## config.mk

```make
export PLATFORM = ihp-sg13g2
export DESIGN_NAME = checksum_arbiter
export DESIGN_NICKNAME = d
export VERILOG_FILES = /design/src/rtl/checksum_arbiter_pkg.sv /design/src/rtl/round_robin_picker.sv /design/src/rtl/checksum_arbiter.sv
export SDC_FILE = /design/constraint.sdc
export NUM_CORES = 1
export LEC_CHECK = 0
export BUFFER_PORTS_ARGS = -buffer_cell sg13g2_buf_2
export CAP_MARGIN = 0
export CORE_MARGIN = 30
export CORE_UTILIZATION = 56
export DETAILED_ROUTE_END_ITERATION = 7
export PLACE_DENSITY_LB_ADDON = 0.25
export SLEW_MARGIN = 20
export SYNTH_ARGS = -nofsm -noshare
export SYNTH_HDL_FRONTEND = slang
export SYNTH_SLANG_ARGS = --single-unit
```

## constraint.sdc

```tcl
create_clock -name clock -period 4.1 [get_ports clock]
set_input_delay 0.615 -clock clock [delete_from_list [all_inputs] [get_ports clock]]
set_output_delay 0.615 -clock clock [all_outputs]
set_load 0.03 [all_outputs]
```

## src/rtl/checksum_arbiter_pkg.sv

```systemverilog
// Shared types and limits for the checksum calculator arbiter.
// The FSM encoding is fixed at 3 bits so that waveforms decode consistently.
package checksum_arbiter_pkg;

  typedef enum logic [2:0] {
    S_IDLE        = 3'd0,
    S_STREAM      = 3'd1,
    S_WAIT_RESULT = 3'd2,
    S_FLUSH       = 3'd3,
    S_DISCARD     = 3'd4,
    S_RELEASE     = 3'd5
  } state_type;

  localparam int DEFAULT_TIMEOUT_CYCLES = 1024;
  localparam int MAX_REQUESTERS         = 8;

endpackage

```

## src/rtl/round_robin_picker.sv

```systemverilog
// Combinational round-robin choice: the lowest set request at or above rr_pointer_i,
// falling back to the lowest set request overall when nothing is set at or above it.
module round_robin_picker #(
  parameter int N     = 4,
  parameter int IDX_W = 2
) (
  input  logic [N-1:0]     request_i,
  input  logic [IDX_W-1:0] rr_pointer_i,
  output logic [N-1:0]     pick_o,
  output logic [IDX_W-1:0] index_o
);

  logic [N-1:0] masked;
  logic [N-1:0] src;

  always_comb begin
    masked = '0;
    for (int i = 0; i < N; i++) begin
      masked[i] = request_i[i] && (IDX_W'(i) >= rr_pointer_i);
    end
    src = (|masked) ? masked : request_i;

    // Scanning downwards leaves the lowest set bit as the winner.
    pick_o  = '0;
    index_o = '0;
    for (int i = N - 1; i >= 0; i--) begin
      if (src[i]) begin
        pick_o    = '0;
        pick_o[i] = 1'b1;
        index_o   = IDX_W'(i);
      end
    end
  end

endmodule

```

## src/rtl/checksum_arbiter.sv

```systemverilog
// Round-robin owner of one byte-serial checksum calculator; bytes are forwarded with one register
// of latency, and a watchdog aborts owners that stall, flushing the calculator with a final zero byte.
module checksum_arbiter
  import checksum_arbiter_pkg::*;
#(
  parameter int NUM_REQUESTERS = 4,
  parameter int TIMEOUT_CYCLES = DEFAULT_TIMEOUT_CYCLES
) (
  input  logic                          clock,
  input  logic                          reset,
  input  logic [NUM_REQUESTERS-1:0]     request,
  output logic [NUM_REQUESTERS-1:0]     grant,
  input  logic [8*NUM_REQUESTERS-1:0]   req_data,
  input  logic [NUM_REQUESTERS-1:0]     req_data_enable,
  input  logic [NUM_REQUESTERS-1:0]     req_data_last,
  output logic [15:0]                   result,
  output logic [NUM_REQUESTERS-1:0]     result_valid,
  output logic [NUM_REQUESTERS-1:0]     result_error,
  output logic                          busy,
  output logic [7:0]                    calc_data,
  output logic                          calc_data_enable,
  output logic                          calc_data_last,
  input  logic [15:0]                   calc_result,
  input  logic                          calc_result_valid,
  input  logic                          calc_ready
);

  localparam int N     = NUM_REQUESTERS;
  localparam int IDX_W = $clog2(NUM_REQUESTERS);
  localparam int WD_W  = $clog2(TIMEOUT_CYCLES) + 1;
  localparam logic [WD_W-1:0] WD_LIMIT = WD_W'(TIMEOUT_CYCLES - 1);

  state_type         state_q, state_d;
  logic [N-1:0]      grant_q, grant_d;
  logic [IDX_W-1:0]  gidx_q, gidx_d;
  logic [IDX_W-1:0]  rr_ptr_q, rr_ptr_d;
  logic [WD_W-1:0]   wdog_q, wdog_d;
  logic [7:0]        calc_data_q, calc_data_d;
  logic              calc_en_q, calc_en_d;
  logic              calc_last_q, calc_last_d;
  logic [15:0]       result_q, result_d;
  logic [N-1:0]      res_vld_q, res_vld_d;
  logic [N-1:0]      res_err_q, res_err_d;

  logic [N-1:0]      pick;
  logic [IDX_W-1:0]  pick_idx;
  logic [7:0]        sel_dat;
  logic              sel_en;
  logic              sel_last;
  logic [WD_W-1:0]   wdog_inc;
  logic              wdog_expired;

  round_robin_picker #(
    .N     (N),
    .IDX_W (IDX_W)
  ) u_picker (
    .request_i    (request),
    .rr_pointer_i (rr_ptr_q),
    .pick_o       (pick),
    .index_o      (pick_idx)
  );

  // Only the owner's lane reaches the calculator; other clients' enables are invisible.
  always_comb begin
    sel_dat  = '0;
    sel_en   = 1'b0;
    sel_last = 1'b0;
    for (int i = 0; i < N; i++) begin
      if (grant_q[i]) begin
        sel_dat  = req_data[8*i +: 8];
        sel_en   = req_data_enable[i];
        sel_last = req_data_last[i];
      end
    end
  end

  always_comb begin
    state_d      = state_q;
    grant_d      = grant_q;
    gidx_d       = gidx_q;
    rr_ptr_d     = rr_ptr_q;
    wdog_d       = wdog_q;
    calc_data_d  = calc_data_q;
    calc_en_d    = 1'b0;
    calc_last_d  = 1'b0;
    result_d     = result_q;
    res_vld_d    = '0;
    res_err_d    = '0;
    wdog_inc     = (wdog_q == '1) ? wdog_q : wdog_q + WD_W'(1);
    wdog_expired = (wdog_q == WD_LIMIT);

    case (state_q)
      S_IDLE: begin
        if (calc_ready && (|request)) begin
          grant_d = pick;
          gidx_d  = pick_idx;
          wdog_d  = '0;
          state_d = S_STREAM;
        end
      end
      S_STREAM: begin
        if (sel_en) begin
          calc_data_d = sel_dat;
          calc_en_d   = 1'b1;
          calc_last_d = sel_last;
          wdog_d      = '0;
          if (sel_last) state_d = S_WAIT_RESULT;
        end else if (wdog_expired) begin
          state_d = S_FLUSH;
        end else begin
          wdog_d = wdog_inc;
        end
      end
      S_WAIT_RESULT: begin
        if (calc_result_valid) begin
          result_d  = calc_result;
          res_vld_d = grant_q;
          state_d   = S_RELEASE;
        end else if (wdog_expired) begin
          res_err_d = grant_q;
          state_d   = S_RELEASE;
        end else begin
          wdog_d = wdog_inc;
        end
      end
      S_FLUSH: begin
        // A terminating zero byte closes the half-finished message inside the calculator.
        calc_data_d = 8'h00;
        calc_en_d   = 1'b1;
        calc_last_d = 1'b1;
        state_d     = S_DISCARD;
      end
      S_DISCARD: begin
        if (calc_result_valid) begin
          res_err_d = grant_q;
          state_d   = S_RELEASE;
        end
      end
      S_RELEASE: begin
        grant_d  = '0;
        rr_ptr_d = (gidx_q == IDX_W'(N - 1)) ? '0 : gidx_q + IDX_W'(1);
        state_d  = S_IDLE;
      end
      default: state_d = S_IDLE;
    endcase
  end

  always_ff @(posedge clock or posedge reset) begin
    if (reset) begin
      state_q     <= S_IDLE;
      grant_q     <= '0;
      gidx_q      <= '0;
      rr_ptr_q    <= '0;
      wdog_q      <= '0;
      calc_data_q <= '0;
      calc_en_q   <= 1'b0;
      calc_last_q <= 1'b0;
      result_q    <= '0;
      res_vld_q   <= '0;
      res_err_q   <= '0;
    end else begin
      state_q     <= state_d;
      grant_q     <= grant_d;
      gidx_q      <= gidx_d;
      rr_ptr_q    <= rr_ptr_d;
      wdog_q      <= wdog_d;
      calc_data_q <= calc_data_d;
      calc_en_q   <= calc_en_d;
      calc_last_q <= calc_last_d;
      result_q    <= result_d;
      res_vld_q   <= res_vld_d;
      res_err_q   <= res_err_d;
    end
  end

  assign grant            = grant_q;
  assign result           = result_q;
  assign result_valid     = res_vld_q;
  assign result_error     = res_err_q;
  assign busy             = (state_q != S_IDLE);
  assign calc_data        = calc_data_q;
  assign calc_data_enable = calc_en_q;
  assign calc_data_last   = calc_last_q;

endmodule

```

Word-level counts from Yosys, hierarchy flattened. Cells that the tools add are included. W data, S select, Z words.

Flip-flop bits (word level): 56. Bits in latches: 0. Memory bits (writable): 0. ROM bits: 0. Input port bits: 64. Output and inout port bits: 39. Logic and storage cells: 97. Memories: 0.

Add/sub/neg operators: 2. $mul: 0. Div/mod/pow operators: 0. $lt $le $gt $ge: 3. Equal/unequal tests: 15. Shift operators: 0. Multiplexer cells: 49. Bitwise logic cells: 0. Reduce and logical (&&, ||, !) cells: 17.

Operator list (count): $mux W11 (5); $mux W8 (5); $mux W4 (9); $pmux W11 S3 (1); $mux W3 (8); $pmux W4 S2 (2); $pmux W8 S2 (1); $pmux W3 S5 (1); $add A11 B1 Y11 const B (1); $eq A11 B10 Y1 const B (1); $eq A11 B11 Y1 const B (1); $mux W1 (10); $mux W2 (5); $ne A3 B3 Y1 const B (3); $ne A2 B2 Y1 const B (4); $reduce_and A2 Y1 (4); $reduce_or A4 Y1 (2); $eq A3 B2 Y1 const B (2); $eq A3 B3 Y1 const B (2); $reduce_bool A3 Y1 (2); $reduce_and A5 Y1 (1); $ge A1 B2 Y1 const A (2); $logic_and A1 B1 Y1 (4); $pmux W1 S2 (2); 7 further kinds (8).

Longest topological paths before layout. Gate-level depths: netlist of the first run.

Depth in word-level cells: 9. Depth in mapped cells: 8. Mapped depth without buffers: 5.

Cells and area by module. A second synthesis of the first run with hierarchy kept.

Cell total of the unflattened synthesis: 305. Area total of the unflattened synthesis: 5310.6 µm².

Modules (own cells, without submodules): checksum_arbiter (instances 1, cells an instance 275, area each 5016.7 µm², sequential area each 2743.4 µm²); round_robin_picker (instances 1, cells an instance 30, area each 293.9 µm², sequential area each 0.0 µm²).

Worst setup path after synthesis of the first run. No wires, ideal clock.

Path type: input to register. Start: in calc_result_valid. End: reg wdog_q[4]. Library setup time: 127 ps. Arrival time: 1294 ps. Data required time: 3973 ps. Slack: 2679 ps. Stages: 7. Buffers on the path: 2. Cells stage by stage: nor2_1 -> a221oi_1 -> a221oi_1 -> buf_2 -> buf_8 -> a21oi_1 -> o21ai_1.

Cells in the longest elaborated chain, start to end: 2.

Ends and longest elaborated chain: from (decl) (RTL line checksum_arbiter.sv:24) `input logic calc_result_valid,`; $ne A2 B2 Y1 (no line); $reduce_and A3 Y1 (no line); to (signal assigned) (RTL line checksum_arbiter.sv:166) `wdog_q <= wdog_d;`; to (decl) (RTL line checksum_arbiter.sv:37) `logic [WD_W-1:0] wdog_q, wdog_d;`.

No other way between the ends. A chain may end at the register's enable or synchronous reset.

Final worst setup path of the first run.
Start: in calc_result_valid. End: reg wdog_q[6].

The elaborated chain is that of the path after synthesis.

==> impl_metrics.yaml, run 1 <==
clock_tree:
  cts_hold_buf: 0
  htree_levels: 3
  root_buffer: "buf_4"
  clkLatencyLatePin_ns: 0.24
  cts_tree: "built"
  post_cts_resized: 0
  cts_buffer_depth: 2
  numCtsBuffers: 9
  postCtsSetupRepairBufs: 0
  clock_sinks: 56
  path_clk_slew_ns: 0.05
critical_path:
  path_class: "input pin to register"
  r2r-end: "wdog_q[6]$_DFFE_PP0P_"
  crit-reg2reg-launch: "state_q[0]$_DFFE_PP0P_"
  slowest_stage: "a221oi_1"
  required_ns: 4.20
  cp-start-kind: "input pin"
  worst-path-buf-inv: 2
  end_kind: "register"
  cpPeakStageDelay_ns: 0.40
  crit_arrival_ns: 1.78
  r2r.worst_path.cells: 7
  cp_common_cell: "a221oi_1"
  rrSetupSlack_ns: 2.44
  crit_family: "compound AO/OA/AOI/OAI gates"
  path_max_fanout: 7
  path_cells: "buf_2, nor2_1, a221oi_1, a221oi_1, buf_1, nand4_1, a22oi_1"
min_path:
  hp-start: "wdog_q[10]$_DFFE_PP0P_"
  hold_class: "register to register"
  min_path_cells: 1
  min_to: "wdog_q[10]$_DFFE_PP0P_"
global_routing:
  track_usage_pct: 6.75
  grt_max_degree: 9
  overflow: 0
  grt_antenna_before_repair: 0
  grt_pass1_vias: 2654
  grt_pass1_wl_um: 18200
sta:
  post-route-period-util_pct: 40.9
  final-hold-violation-count: 0
  setup_violations: 0
  whs_ns: 0.283
  slew-limit-headroom_pct: 82.7
  period_minus_slack_ns: 1.68
  worst_pin_slew_ns: 0.435
  fin_setup_tns_ns: 0
  fin_worst_skew_ns: 0.00770
  max_freq_ghz: 0.596
  slew_viol_final: 0
  fanout_violations: 0
  rsz0062_at_grt: "false"
detailed_routing:
  drt-vias-per-instance: 6.20
  wl_per_cell_um: 28.8
  antenna_left: 0
  vias: 2696
  route.detailed.drc: 0
  drtIter0Drc: 222
  drt_pre_antenna_iters: 4
  wl_um: 12500
floorplanning:
  core_area_um2: 9160
  num_rows: 25
  initial_core_util_pct: 58.2
  pin_count: 103
  dieArea_um2: 24800
  die_w_um: 158
  nWellTaps: 0
  die_h_um: 158
logic_synthesis:
  syn-num-nets: 378
  syn_inst: 314
  ys_types: 30
  yosysWarnings: 1
  synth-seq-cells: 56
  syn_area_um2: 5330
  synth.yosys.seq_area_share_pct: 51.4
  avgSynthCellArea_um2: 17.0
finish:
  final_common_cell: "buf_2"
  nets: 501
  drive_gt1_share_pct: 26.4
  area_growth_pct: 20.0
  layout_common_cells: "102 x buf_2, 56 x dfrbpq_1, 34 x o21ai_1"
  n_antenna_cell: 0
place:
  routabilityCongestion: 0.546
  dp.final_hpwl_um: 10500
  port-buffer-count: 102
outcome:
  status: "completed"
power_and_ir_drop:
  irDropWorstVdd_mv: 3.30
  p_per_area_nw_per_um2: 312
  leakage_nw: 207
flow_run:
  maxCapViolations: 0
power by group:
part | switching (W) | internal, W
clock | 0.000106 | 0.0000809
sequential | 0.0000818 | 0.000986
combinational | 0.000455 | 0.000290
total | 0.000642 | 0.00136
per-layer routing:
layer,routed length (µm),vias up,global-route usage [%]
Metal1,-,1408,-
Metal2,7090,1223,18.3
Metal3,5130,63,9.60
Metal4,297,2,0.130
Metal5,3,-,0
cell usage after synthesis:
master,n,share of area [%]
dfrbpq_1,56,51
o21ai_1,34,5.8
a21oi_1,25,4.3
inv_1,25,2.6
nand2_1,22,3.0
mux2_1,19,6.5
a221oi_1,17,4.6
nand3_1,16,2.7
nor2_1,15,2.0
nor2b_1,13,2.2
and2_1,11,1.9
nor3_1,10,1.7
buf_1,7,0.95
nand2b_1,6,1.0
nand4_1,6,1.2
nand3b_1,5,1.2
buf_2,4,0.68
a22oi_1,3,0.61
and4_1,3,0.82
buf_8,3,1.3
or3_1,3,0.71
a21o_1,2,0.48
nor2b_2,2,0.48
a21oi_2,1,0.27
buf_4,1,0.27
nor4_1,1,0.20
nor4_2,1,0.41
or2_1,1,0.17
or4_1,1,0.27
xor2_1,1,0.27
worst register-to-register path, stage by stage, from the launching register on:
cell      delay, ns
dfrbpq_1       0.23
buf_1          0.17
nor2_1         0.14
a221oi_1       0.10
a221oi_1       0.40
buf_1          0.24
nand4_1        0.14
a22oi_1        0.10
kinds of logic after synthesis:
logic type | Yosys count | synth area share, %
muxes | 19 | 6.46
and+or+nand+nor | 116 | 20.0
buffers and inverters | 40 | 5.78
AOI/OAI and AO/OA | 82 | 16.0
DFF | 56 | 51.4
xor gates and xnor gates | 1 | 0.272
state kept, by name, indices dropped and copies added, names as in the netlist:
register          cells
calc_data             8
calc_data_enable      1
calc_data_last        1
gidx_q                2
grant                 4
result               16
result_error          4
result_valid          4
rr_ptr_q              2
state_q               3
wdog_q               11
how the worst max path moves through the flow:
| stage | cells past startpoint | slack (ns) | from | to |
|---|---|---|---|---|
| 2_1_floorplan | 1 | 2.30 | reset | calc_data[0]$_DFFE_PP0P_ |
| 3_3_place_gp | 7 | 2.26 | calc_result_valid | wdog_q[6]$_DFFE_PP0P_ |
| 3_5_place_dp | 6 | 2.19 | calc_result_valid | result[14]$_DFFE_PP0P_ |
| 4_1_cts | 4 | 2.43 | state_q[0]$_DFFE_PP0P_ | busy |
| 5_1_grt | 7 | 2.32 | state_q[0]$_DFFE_PP0P_ | wdog_q[6]$_DFFE_PP0P_ |
| 6_report | 7 | 2.42 | calc_result_valid | wdog_q[6]$_DFFE_PP0P_ |
metrics by stage:
stage	setup slack, ns	utilization (%)	area (µm²)	instances	total power, W
floorplan	2.30	-	5330	314	0.00160
global placement	2.26	68.4	6270	426	0.00180
detailed placement	2.19	68.4	6270	426	0.00182
CTS	2.43	69.8	6400	435	0.00201
global route	2.32	69.8	6400	435	0.00210
finish	2.42	69.8	6400	435	0.00200
cell type report:
type                       instances  area, µm²
fill                             447       2760
sequential                        56       2740
multi-input combinational        218       2280
timing repair buffer             127       1110
inverter                          25        136
clock buffer                       9        131
Note: power is estimated with default switching activity, not from simulation.
==> inputs of run 2 (changes only) <==
--- a/config.mk
+++ b/config.mk
@@ -8,7 +8,7 @@
 export BUFFER_PORTS_ARGS = -buffer_cell sg13g2_buf_2
 export CAP_MARGIN = 0
 export CORE_MARGIN = 30
-export CORE_UTILIZATION = 56
+export CORE_UTILIZATION = 52
 export DETAILED_ROUTE_END_ITERATION = 7
 export PLACE_DENSITY_LB_ADDON = 0.25
 export SLEW_MARGIN = 20
==> constraint.sdc (replaced) <==
create_clock -name clock -period 1.61 [get_ports clock]
set_input_delay 0.2415 -clock clock [delete_from_list [all_inputs] [get_ports clock]]
set_output_delay 0.2415 -clock clock [all_outputs]
set_load 0.03 [all_outputs]
==> run 2 against run 1 <==
  * Power increased to 2.6 times the previous value
  * Clock power increased to 2.6 times the previous value
  * Cell count increased by 0.69%
  * Clock-buffer cell count unchanged
  * Worst hold slack got worse by 0.087 ns
  * Register-to-register slack got worse by 2.3 ns
  * Critical endpoint is now wdog_q[1]$_DFFE_PP0P_
  * Largest cell class unchanged
==> impl_metrics.yaml, run 2 (synthesized netlist as in run 1, its figures left out) <==
critical_path:
  end_kind: "register"
  cpPeakStageDelay_ns: 0.41
  path_cells: "nor2b_2, a221oi_1, a221oi_1, buf_2, a21oi_1, o21ai_1"
  crit-reg2reg-launch: "state_q[1]$_DFFE_PP0P_"
  startpoint: "state_q[1]$_DFFE_PP0P_"
  slowest_stage: "a221oi_1"
  path_class: "register to register"
  cp_common_cell: "a221oi_1"
  cp-start-kind: "register"
  rrSetupSlack_ns: 0.14
  crit_arrival_ns: 1.57
  required_ns: 1.71
  crit_family: "compound AO/OA/AOI/OAI gates"
  worst-path-buf-inv: 1
  path_max_fanout: 8
sta:
  worst_pin_slew_ns: 0.447
  fin_worst_skew_ns: 0.00487
  rsz0062_at_grt: "false"
  setup_violations: 0
  max_freq_ghz: 0.681
  slew-limit-headroom_pct: 82.2
  fanout_violations: 0
  post-route-period-util_pct: 91.2
  period_minus_slack_ns: 1.47
  slew_viol_final: 0
  final-hold-violation-count: 0
  fin_setup_tns_ns: 0
clock_tree:
  numCtsBuffers: 9
  clock_sinks: 56
  clkLatencyLatePin_ns: 0.23
  path_clk_slew_ns: 0.05
  htree_levels: 3
  cts_buffer_depth: 2
  cts_hold_buf: 0
  postCtsSetupRepairBufs: 0
  root_buffer: "buf_4"
  post_cts_resized: 0
  cts_tree: "built"
power_and_ir_drop:
  irDropWorstVdd_mv: 7.50
  p_per_area_nw_per_um2: 797
  leakage_nw: 254
floorplanning:
  nWellTaps: 0
  initial_core_util_pct: 53.8
  dieArea_um2: 26000
  num_rows: 26
  pin_count: 103
  die_w_um: 161
  die_h_um: 161
  core_area_um2: 9910
place:
  routabilityCongestion: 0.551
  port-buffer-count: 102
  dp.final_hpwl_um: 10500
  dp_cells: 429
detailed_routing:
  vias: 2784
  drt-vias-per-instance: 6.36
  route.detailed.drc: 0
  drt_pre_antenna_iters: 4
  drt-metal2-wl_um: 6880
  metal3WireLength_um: 5320
  wl_metal4_um: 398
  antenna_left: 0
  drtIter0Drc: 215
  wl_um: 12600
  wl_per_cell_um: 28.8
min_path:
  hp-start: "calc_result[15]"
  hold_class: "input pin to register"
finish:
  nets: 504
  fin_cells: 438
  largest_register_ffs: 16
  n_antenna_cell: 0
  layout_common_cells: "105 x buf_2, 56 x dfrbpq_1, 34 x o21ai_1"
  fillers: 505
  drive_gt1_share_pct: 26.9
  final_common_cell: "buf_2"
  area_growth_pct: 20.5
global_routing:
  grt_max_degree: 9
  overflow: 0
  grt_pass1_vias: 2765
  track_usage_pct: 6.54
  grt_antenna_before_repair: 0
  grt_pass1_wl_um: 19000
flow_run:
  maxCapViolations: 0
outcome:
  status: "completed"
run 2: changes by cell type in the layout (fill, tap and decap cells not counted):
cell / before / now
buf_2: 102 / 105
run 2: report_power, final:
part           internal [W]  switching (W)
Combinational      0.000750        0.00118
Sequential          0.00251       0.000207
Clock              0.000206       0.000273
Total               0.00347        0.00166
run 2: routing by layer:
layer	part of all wire [%]	vias up	track usage [%]
Metal1	-	1411	-
Metal2	55	1285	17.2
Metal3	42	85	9.67
Metal4	3.2	3	0.138
Metal5	0.040	-	0
run 2: area by class of cell:
class                   instances  area [µm²]  share of cell area [%]
repair buffers                130        1130                    17.6
multi-input cells             218        2280                    35.5
flip-flops and latches         56        2740                    42.7
clock buffers                   9         131                    2.03
inverters                      25         136                    2.12
run 2: through the flow:
| step | power, W | worst slack, ns | hold WS, ns | area, µm² | utilization [%] |
|---|---|---|---|---|---|
| 2_1_floorplan | 0.00408 | 0.179 | 0.256 | 5330 | - |
| 3_3_place_gp | 0.00460 | 0.232 | 0.276 | 6300 | 63.6 |
| 3_5_place_dp | 0.00467 | 0.146 | 0.276 | 6300 | 63.6 |
| 4_1_cts | 0.00514 | 0.154 | 0.183 | 6430 | 64.9 |
| 5_1_grt | 0.00540 | 0.0595 | 0.167 | 6430 | 64.9 |
| 6_report | 0.00512 | 0.141 | 0.196 | 6430 | 64.9 |
run 2: worst paths after layout:
| check | to | cells past startpoint |
|---|---|---|
| worst min register to register | wdog_q[10]$_DFFE_PP0P_ | 1 |
| worst max register to register | wdog_q[1]$_DFFE_PP0P_ | 6 |
| max in group asynchronous | result_valid[1]$_DFF_PP0_ | 4 |
| min in group asynchronous | wdog_q[10]$_DFFE_PP0P_ | 2 |
| worst min-delay path | result[15]$_DFFE_PP0P_ | 2 |
| worst max-delay path | wdog_q[1]$_DFFE_PP0P_ | 6 |
